**config.mk**
```make
export PLATFORM = asap7
export DESIGN_NAME = daddr_seq
export DESIGN_NICKNAME = d
export VERILOG_FILES = /design/src/rtl/bxu_pkg.sv /design/src/rtl/daddr_seq.sv
export SDC_FILE = /design/constraint.sdc
export NUM_CORES = 1
export LEC_CHECK = 0
export BUFFER_PORTS_ARGS = -buffer_cell BUFx2_ASAP7_75t_R
export CORE_MARGIN = 1.5
export CORE_UTILIZATION = 35
export CORNER = TC
export DETAILED_ROUTE_END_ITERATION = 7
export PLACE_DENSITY_LB_ADDON = 0.25
export REMOVE_ABC_BUFFERS = 1
export SLEW_MARGIN = 20
export SYNTH_ARGS = -nofsm -noshare
export SYNTH_HDL_FRONTEND = slang
export SYNTH_SLANG_ARGS = --single-unit
```
**constraint.sdc**
```tcl
# times in ps, capacitances in fF
create_clock -name clk -period 370 [get_ports clk]
set_input_delay 111 -clock clk [delete_from_list [all_inputs] [get_ports clk]]
set_output_delay 111 -clock clk [all_outputs]
set_load 3 [all_outputs]
```
**src/rtl/bxu_pkg.sv**
```systemverilog
// Shared encodings for the data-address sequencer: command codes, opcodes,
// instruction bit positions and the sequencer state enum.
package bxu_pkg;

  localparam logic [1:0] DADDR_NOP = 2'h0;
  localparam logic [1:0] DADDR_MOD = 2'h1;
  localparam logic [1:0] DADDR_SET = 2'h2;

  localparam logic [3:0] OP_DMOD = 4'h3;
  localparam logic [3:0] OP_DSET = 4'h4;

  localparam int CODE_PN  = 15;
  localparam int CODE_MEM = 13;
  localparam int CODE_LH  = 12;

  typedef enum logic [2:0] {
    ST_IDLE,
    ST_MREQ,
    ST_MWAIT,
    ST_EXEC,
    ST_RETIRE
  } daddr_state_e;

  function automatic logic [3:0] code_op(input logic [15:0] c);
    return c[3:0];
  endfunction

  function automatic logic code_mem(input logic [15:0] c);
    return c[CODE_MEM];
  endfunction

  function automatic logic code_sub(input logic [15:0] c);
    return c[CODE_PN];
  endfunction

  function automatic logic code_high(input logic [15:0] c);
    return c[CODE_LH];
  endfunction

endpackage

```
**src/rtl/daddr_seq.sv**
```systemverilog
// Data-address update sequencer: decodes DMOD/DSET codes, fetches the byte for
// memory-sourced DSET, and issues one registered command per instruction.
// Optional macro DADDR_SEQ_TIMEOUT_EN bounds the memory wait to TIMEOUT_CYCLES.
module daddr_seq
  import bxu_pkg::*;
#(
  parameter int DATA_BITWIDTH  = 8,
  parameter int CODE_BITWIDTH  = 16,
  parameter int ADDR_BITWIDTH  = 16,
  parameter int TIMEOUT_CYCLES = 255
) (
  input  logic                     clk,
  input  logic                     rst_n,
  input  logic                     inst_valid,
  output logic                     inst_ready,
  input  logic [CODE_BITWIDTH-1:0] inst_code,
  input  logic [ADDR_BITWIDTH-1:0] data_addr,
  output logic                     mem_req,
  output logic [ADDR_BITWIDTH-1:0] mem_addr,
  input  logic                     mem_gnt,
  input  logic                     mem_rvalid,
  input  logic [DATA_BITWIDTH-1:0] mem_rdata,
  output logic [1:0]               flag_op_daddr,
  output logic [CODE_BITWIDTH-1:0] code,
  output logic [DATA_BITWIDTH-1:0] data,
  output logic                     done,
  output logic                     err
);

  daddr_state_e state, state_nxt;

  logic [1:0]               flag_nxt;
  logic [CODE_BITWIDTH-1:0] code_nxt;
  logic [DATA_BITWIDTH-1:0] data_nxt;
  logic                     mem_req_nxt;
  logic [ADDR_BITWIDTH-1:0] mem_addr_nxt;
  logic                     done_nxt;
  logic                     err_nxt;

`ifdef DADDR_SEQ_TIMEOUT_EN
  logic [7:0] wait_cnt, wait_cnt_nxt;
  logic       timeout;
  assign timeout = (wait_cnt == 8'(TIMEOUT_CYCLES - 1));
`endif

  assign inst_ready = (state == ST_IDLE);

  always_comb begin
    state_nxt    = state;
    code_nxt     = code;
    data_nxt     = data;
    mem_req_nxt  = mem_req;
    mem_addr_nxt = mem_addr;
`ifdef DADDR_SEQ_TIMEOUT_EN
    wait_cnt_nxt = wait_cnt + 8'd1;
`endif

    case (state)
      ST_IDLE: begin
        if (inst_valid) begin
          code_nxt = inst_code;
`ifdef DADDR_SEQ_TIMEOUT_EN
          wait_cnt_nxt = '0;
`endif
          if (code_op(inst_code) == OP_DMOD ||
              (code_op(inst_code) == OP_DSET && !code_mem(inst_code))) begin
            state_nxt = ST_EXEC;
          end else if (code_op(inst_code) == OP_DSET) begin
            state_nxt    = ST_MREQ;
            mem_req_nxt  = 1'b1;
            mem_addr_nxt = data_addr;
          end else begin
            state_nxt = ST_RETIRE;
          end
        end
      end
      ST_MREQ: begin
        // A response arriving with the grant is taken as the read data.
        if (mem_gnt) begin
          mem_req_nxt = 1'b0;
          if (mem_rvalid) begin
            data_nxt  = mem_rdata;
            state_nxt = ST_EXEC;
          end else begin
            state_nxt = ST_MWAIT;
          end
        end
`ifdef DADDR_SEQ_TIMEOUT_EN
        else if (timeout) begin
          mem_req_nxt = 1'b0;
          state_nxt   = ST_RETIRE;
        end
`endif
      end
      ST_MWAIT: begin
        if (mem_rvalid) begin
          data_nxt  = mem_rdata;
          state_nxt = ST_EXEC;
        end
`ifdef DADDR_SEQ_TIMEOUT_EN
        else if (timeout) begin
          state_nxt = ST_RETIRE;
        end
`endif
      end
      default: state_nxt = ST_IDLE;
    endcase

    // Pulsed outputs are decoded from the destination state so they register
    // in the same cycle the sequencer occupies EXEC/RETIRE.
    flag_nxt = DADDR_NOP;
    if (state_nxt == ST_EXEC)
      flag_nxt = (code_op(code_nxt) == OP_DMOD) ? DADDR_MOD : DADDR_SET;
    done_nxt = (state_nxt == ST_EXEC) || (state_nxt == ST_RETIRE);
    err_nxt  = (state_nxt == ST_RETIRE);
  end

  always_ff @(posedge clk or negedge rst_n) begin
    if (!rst_n) begin
      state         <= ST_IDLE;
      flag_op_daddr <= DADDR_NOP;
      code          <= '0;
      data          <= '0;
      mem_req       <= 1'b0;
      mem_addr      <= '0;
      done          <= 1'b0;
      err           <= 1'b0;
`ifdef DADDR_SEQ_TIMEOUT_EN
      wait_cnt      <= '0;
`endif
    end else begin
      state         <= state_nxt;
      flag_op_daddr <= flag_nxt;
      code          <= code_nxt;
      data          <= data_nxt;
      mem_req       <= mem_req_nxt;
      mem_addr      <= mem_addr_nxt;
      done          <= done_nxt;
      err           <= err_nxt;
`ifdef DADDR_SEQ_TIMEOUT_EN
      wait_cnt      <= wait_cnt_nxt;
`endif
    end
  end

endmodule

```
---- After elaboration in Yosys (flattened, before gate mapping) ----
Cells that the tools add are included.
storage, ports and cells
  output and inout bits ................... 46
  bits in registers ....................... 48
cells by class
  bitwise logic cells ..................... 1
  muxes and demuxes ....................... 19
  reductions and logical operators ........ 11
  equal/unequal tests ..................... 11
operators with widths
  operator                                                         count
  8-bit two-way mux                                                2
  8-bit one-hot mux with 2 select lines                            1
  3-bit two-way mux                                                5
  3-bit one-hot mux with 3 select lines                            1
  4-bit by 2-bit == test with 1-bit output, second input constant  2
  4-bit two-way mux                                                2
  3-bit by 2-bit == test with 1-bit output, second input constant  2
  2-bit != test, second input constant                             3
  1-bit two-way mux                                                5
  5-bit AND reduction                                              1
  4-bit by 3-bit == test with 1-bit output, second input constant  1
  2-bit two-way mux                                                2
  2-bit AND reduction                                              2
  4-bit AND reduction                                              1
  2-bit nonzero test                                               2
  3-bit by 1-bit == test with 1-bit output, second input constant  1
  3-bit == test, second input constant                             1
  3-bit zero test                                                  1
  1-bit logical OR                                                 2
  2-bit by 1-bit != test with 1-bit output, second input constant  1
  1-bit one-hot mux with 2 select lines                            1
  1-bit logical AND                                                1
  1-bit zero test                                                  1
  1-bit inverter                                                   1

---- Depth between registers and ports, before layout ----
Gate-level depths: netlist of run 1.
  word-level depth ........................ 8
  mapped depth ............................ 7
  mapped depth without buffers ............ 5

---- Worst setup path after synthesis of run 1 ----
No wires, ideal clock.
  kind .................................... in2reg
  start point ............................. input port inst_code[2]
  end point ............................... register mem_addr[13]
  path buffers ............................ 2
  data arrival time ....................... 285.3 ps
  stages on the path ...................... 7
  slack ................................... 66.0 ps
  library setup time ...................... 18.8 ps
  cell sequence ........................... INVx1 -> OR5x1 -> OR4x1 -> BUFx6f -> BUFx6f -> NAND2x1 -> OA21x2
between the ends
  longest elaborated chain between the ends .. 5
ends and longest elaborated chain
  what                                      line                              text
  from (decl)                               daddr_seq.sv:16                   input logic [CODE_BITWIDTH-1:0] inst_code,
  4-bit by 3-bit == test with 1-bit output  daddr_seq.sv:66, daddr_seq.sv:68
  1-bit logical AND                         daddr_seq.sv:66                   (code_op(inst_code) == OP_DSET && !code_mem(inst_code))) begin
  1-bit logical OR                          daddr_seq.sv:65                   if (code_op(inst_code) == OP_DMOD ||
  1-bit inverter (no source line)           --
  4-bit AND reduction (no source line) *    --
  to (signal assigned)                      daddr_seq.sv:137                  mem_addr <= mem_addr_nxt;
  to (decl)                                 daddr_seq.sv:19                   output logic [ADDR_BITWIDTH-1:0] mem_addr,
Mark *: on every way between the ends. The rest lies on a longest branch, timed or not.
A chain may end at the register's enable or synchronous reset.

==> results of run 1 <==
-- logic make-up (layout without fill, tap and decap cells) --
group	after synthesis	count (layout)
other	1	47
buffers and inverters	63	156
AOI/OAI and AO/OA	50	50
DFF	47	47
and+or+nand+nor	64	64
-- per-layer routing --
metal | track usage [%] | vias up | share of wire (%)
M1 | - | 921 | -
M2 | 11.8 | 1204 | 42
M5 | 2.32 | 0 | 6.5
M7 | 0 | - | 0
M6 | 0 | 0 | 0
M3 | 8.88 | 139 | 40
M4 | 2.87 | 47 | 11
-- registers in the layout, summed over array words and instances (netlist names) --
register,flops
code,16
data,8
state,2
flag_op_daddr,2
mem_addr,16
done,1
mem_req,1
err,1
-- worst paths after layout --
check	startpoint	end	slack, ps	depth (start not counted)
max	err	inst_ready	47	3
min	mem_req	mem_req	57	1
max reg2reg	err	mem_addr[9]	68	6
min reg2reg	mem_req	mem_req	57	1
max in group asynchronous	rst_n	mem_addr[9]	233	1
min in group asynchronous	rst_n	code[10]	83	1
-- through the flow --
stage                     utilization (%)  setup slack, ps  TNS (ps)  cells  power (mW)
after floorplan                         -            -7.35      -118    263       0.560
after global placement               46.6             41.5         0    426       0.676
after detailed placement             46.6             39.0         0    426       0.679
after CTS                            47.2             46.1         0    434       0.745
after global routing                 47.2             35.4         0    434       0.768
final                                47.2             47.3         0    434       0.736
-- power by group through the flow --
stage / registers, mW / clock network [mW] / logic (mW)
floorplan: 0.291 / 0 / 0.268
global placement: 0.297 / 0 / 0.379
detailed placement: 0.296 / 0 / 0.382
CTS: 0.290 / 0.0705 / 0.384
global route: 0.294 / 0.0744 / 0.400
finish: 0.290 / 0.0685 / 0.377
-- worst reg2reg max path, stage delays in order (launching register included) --
cell and delay [ps]:
DFFASRHQNx1 86, NAND3x1 20, OR5x1 48, OR4x1 42, BUFx6f 28, NAND2x1 37, OA21x2 24
-- placed cells by master (no fill, tap or decap), types with 3 or more instances in the layout --
master        n
NOR2x1        3
OA21x2       22
AND2x2       22
NAND2x1      17
AO21x1       21
INVx1        55
TIEHIx1      47
OR2x2         5
BUFx2        96
DFFASRHQNx1  47
AND3x1        5
OR4x1         4
OAI21x1       4
-- area by class of cell --
class                   instances  area share (%)
flip-flops and latches         47            41.8
multi-input cells             114            25.5
repair buffers                 93            16.1
inverters                      55            5.64
tie cells                      47            4.82
well taps                      70            4.79
clock buffers                   6            1.03
clock inverters                 2           0.342
==> impl_metrics.json, run 1 <==
{
  "run_status": "finished, final reports clean",
  "dieArea_um2": 158,
  "hold_violations": 0,
  "ir_drop_mv": 3.47,
  "relSlewSlack_pct": 32.3,
  "grt_pass1_vias": 2215,
  "clkTransAtPathRegs_ps": 46,
  "finalNetCount": 408,
  "regArea_um2": 17.8,
  "cp.arrival_ps": 212,
  "cp_slowest_cell": "DFFASRHQNx1",
  "grt_usage_pct": 5.22,
  "clock_latency_ps": 57,
  "critPathTopFamily": "flip-flops",
  "seq_power_share_pct": 39.4,
  "wl_m4_um": 76,
  "vias_per_cell": 5.32,
  "post-route-min-period_ps": 323,
  "grt_pass1_wl_mm": 1.09,
  "yosysTopAreaCell": "DFFASRHQNx1",
  "slew_viol_final": 0,
  "synth-compound-area-share_pct": 15.5,
  "p_sw_share_pct": 38.6,
  "synthTopCellsByArea": "DFFASRHQNx1, INVx1, OA21x2, AND2x2, AO21x1",
  "synth.most_common_cell": "INVx1",
  "cts-root-buf": "BUFx2",
  "syn_area_um2": 32.1,
  "worst_setup_path_end_kind": "output port",
  "die_height_um": 12.6,
  "path_cells": "NAND3x1, INVx1, BUFx2",
  "power_leakage_nw": 28.9,
  "hold_class": "register to register",
  "period_share_pct": 87.2,
  "internal-power_uw": 451,
  "overflow": 0,
  "dpl_cell_area_um2": 42.1,
  "vias": 2311,
  "wl_m2_um": 285,
  "drive_above_1_share_pct": 41.8,
  "cts.sink_count": 47,
  "p_clk_share_pct": 9.3,
  "core_area_um2": 90.3,
  "cap_viol_max_count": 0,
  "grt_max_degree": 48,
  "max_stage_delay_ps": 87,
  "wl_per_cell_um": 1.55,
  "synth.top_cell.area_share_pct": 55.6,
  "clk_path_buf_depth": 2,
  "synth-seq-cells": 47,
  "yosysWarnings": 1,
  "whs_ps": 57.4,
  "required_ps": 259,
  "multi_input_area_um2": 10.9,
  "cts_resized": 0,
  "synthXorXnorAreaFrac_pct": 0,
  "ys.flop_type": "DFFASRHQNx1",
  "tightest_slew_ps": 217,
  "synth_adder_area_share_pct": 0,
  "synth-seq-area-share_pct": 55.6,
  "holdBufCountCts": 0,
  "comb_power_share_pct": 51.3,
  "cts_made_buffers": 5,
  "initial_core_util_pct": 35.5,
  "cp_num_buf_inv": 2,
  "synthTopCellsByCount": "INVx1, DFFASRHQNx1, AND2x2, OA21x2, AO21x1",
  "cts_setup_buffers": 0,
  "detail-route-antenna-nets": 0,
  "wl_um": 674,
  "diodes": 0,
  "p_per_area_mw_per_mm2": 17200,
  "wl_m3_um": 268,
  "syn_area_per_cell_um2": 0.142,
  "drcViolationCount": 0,
  "place_congestion": 0.518,
  "io_buffers": 90,
  "startpoint_type": "register",
  "first_pass_iters": 3,
  "drt-initial-drc-count": 29,
  "fmax_mhz": 3100,
  "crit_fanout": 5,
  "synth-simple-area-share_pct": 18.4,
  "rows": 35,
  "nFillCells": 535,
  "synthArstFlopShare_pct": 100,
  "final-setup-viol-count": 0,
  "p_sw_uw": 284,
  "stdcell_area_um2": 42.6,
  "synth_comb_area_leader": "simple AND/OR/NAND/NOR gates",
  "area_delta_synth_final_pct": 33.0,
  "syn_inst": 225,
  "dp_hpwl_um": 531,
  "crit_type": "register to output port",
  "synth_cell_types": 25,
  "die_w_um": 12.6,
  "finClkSkew_ps": 7.22,
  "cts_max_level": 2,
  "io_pins": 91,
  "tritoncts": "built",
  "rsz0062_at_grt": "false"
}
(Power assumes the default switching activity.)
==> inputs of run 2 (changes only) <==
CELL_PAD_IN_SITES_DETAIL_PLACEMENT = 2   (was default)
CELL_PAD_IN_SITES_GLOBAL_PLACEMENT = 2   (was default)
CORE_UTILIZATION = 32   (was 35)
==> impl_metrics.json, run 2 (synthesis results as in run 1) <==
{
  "run_status": "finished, final reports clean",
  "rows": 36,
  "detail-route-antenna-nets": 0,
  "cts_resized": 0,
  "cts.sink_count": 47,
  "r2r_start": "err",
  "clock_latency_ps": 55,
  "fmax_mhz": 3140,
  "period_share_pct": 86.1,
  "critPathTopFamily": "flip-flops",
  "vias_per_cell": 5.43,
  "dpl_cell_area_um2": 42.1,
  "wl_per_cell_um": 1.79,
  "drcViolationCount": 0,
  "crit_path_start": "err",
  "grt_pass1_vias": 2462,
  "io_pins": 91,
  "stdcell_area_um2": 42.9,
  "required_ps": 259,
  "post-route-min-period_ps": 319,
  "p_per_area_mw_per_mm2": 17600,
  "place_congestion": 0.518,
  "first_pass_iters": 3,
  "cts-root-buf": "BUFx2",
  "initial_core_util_pct": 33.0,
  "area_delta_synth_final_pct": 33.7,
  "instances_no_fill": 435,
  "cap_viol_max_count": 0,
  "top_regs": "code: 16 flops, mem_addr: 16 flops, data: 8 flops",
  "grt_max_degree": 48,
  "ir_drop_mv": 3.80,
  "hold_violations": 0,
  "relSlewSlack_pct": 33.8,
  "die_height_um": 13.0,
  "finalNetCount": 408,
  "grt_pass1_wl_mm": 1.24,
  "grt_usage_pct": 5.80,
  "overflow": 0,
  "cp_slowest_cell": "DFFASRHQNx1",
  "clkTransAtPathRegs_ps": 41,
  "utilization_pct": 44.1,
  "worst_setup_path_end_kind": "output port",
  "startpoint_type": "register",
  "dp_hpwl_um": 615,
  "diodes": 0,
  "min-delay-start": "mem_req",
  "nFillCells": 674,
  "io_buffers": 90,
  "dp.cells": 428,
  "power_leakage_nw": 29.2,
  "rsz0062_at_grt": "false",
  "final-setup-viol-count": 0,
  "die_w_um": 13.0,
  "cp_num_buf_inv": 2,
  "tightest_slew_ps": 212,
  "max_stage_delay_ps": 86,
  "crit_fanout": 5,
  "cts_made_buffers": 5,
  "final_cell_mix": "BUFx2, INVx1, DFFASRHQNx1, TIEHIx1",
  "holdBufCountCts": 0,
  "fin_tns_setup_ps": 0,
  "final_common_cell": "BUFx2",
  "vias": 2362,
  "clk_path_buf_depth": 2,
  "finClkSkew_ps": 5.05,
  "path_cells": "NAND3x1, INVx1, BUFx2",
  "slew_viol_final": 0,
  "drt-initial-drc-count": 40,
  "core_area_um2": 97.1,
  "dieArea_um2": 169,
  "cts_setup_buffers": 0,
  "cts_max_level": 2,
  "drive_above_1_share_pct": 41.6,
  "tritoncts": "built",
  "cp.arrival_ps": 208,
  "hold_class": "register to register",
  "wl_um": 780,
  "crit_type": "register to output port"
}
run 2: cell types whose count changed in the layout (fill, tap and decap cells not counted), sizes merged:
cell	delta
INV	-2
BUF	+1
run 2: final timing paths:
kind | to | depth (start not counted) | slack (ps)
max | inst_ready | 3 | 51
min | mem_req | 1 | 57
max reg2reg | mem_addr[11] | 6 | 76
min reg2reg | mem_req | 1 | 57
max in group asynchronous | code[10] | 1 | 235
min in group asynchronous | mem_addr[14] | 1 | 85
run 2: area by class of cell:
class | instances | area, um2 | area share [%]
Sequential cell | 47 | 17.8 | 41.6
Multi-Input combinational cell | 114 | 10.9 | 25.3
Timing Repair Buffer | 93 | 6.88 | 16.1
Inverter | 55 | 2.41 | 5.61
Tap cell | 72 | 2.10 | 4.90
Tie cell | 47 | 2.06 | 4.80
Clock buffer | 7 | 0.744 | 1.73
run 2: per-layer routing:
layer	part of all wire, %	vias up	global-route usage [%]	wire, um
M1	-	920	-	-
M2	39	1256	12.3	305
M3	45	144	11.4	349
M4	11	42	3.00	86
M5	5.0	0	1.81	39
M6	0	0	0	0
M7	0	-	0	0
run 2: power breakdown:
group	switching, mW	total (mW)	internal, mW	leakage [nW]
Sequential	0.0387	0.290	0.252	8.42
Clock	0.0469	0.0812	0.0342	0.887
Combinational	0.200	0.381	0.181	19.9
run 2: stage by stage:
step | total power [mW] | setup WS (ps) | hold slack (ps)
6_report | 0.753 | 51.3 | 56.9
5_1_grt | 0.788 | 38.4 | 60.2
4_1_cts | 0.763 | 47.7 | 57.2
3_5_place_dp | 0.684 | 37.3 | 59.1
3_3_place_gp | 0.678 | 40.3 | 59.4
2_1_floorplan | 0.560 | -7.35 | 56.6
run 2: worst reg2reg max path, stage by stage (launching register included):
cell and delay [ps]:
DFFASRHQNx1 84, NAND3x1 19, OR5x1 48, OR4x1 42
BUFx6f 32, NAND2x1 31, OA21x2 23
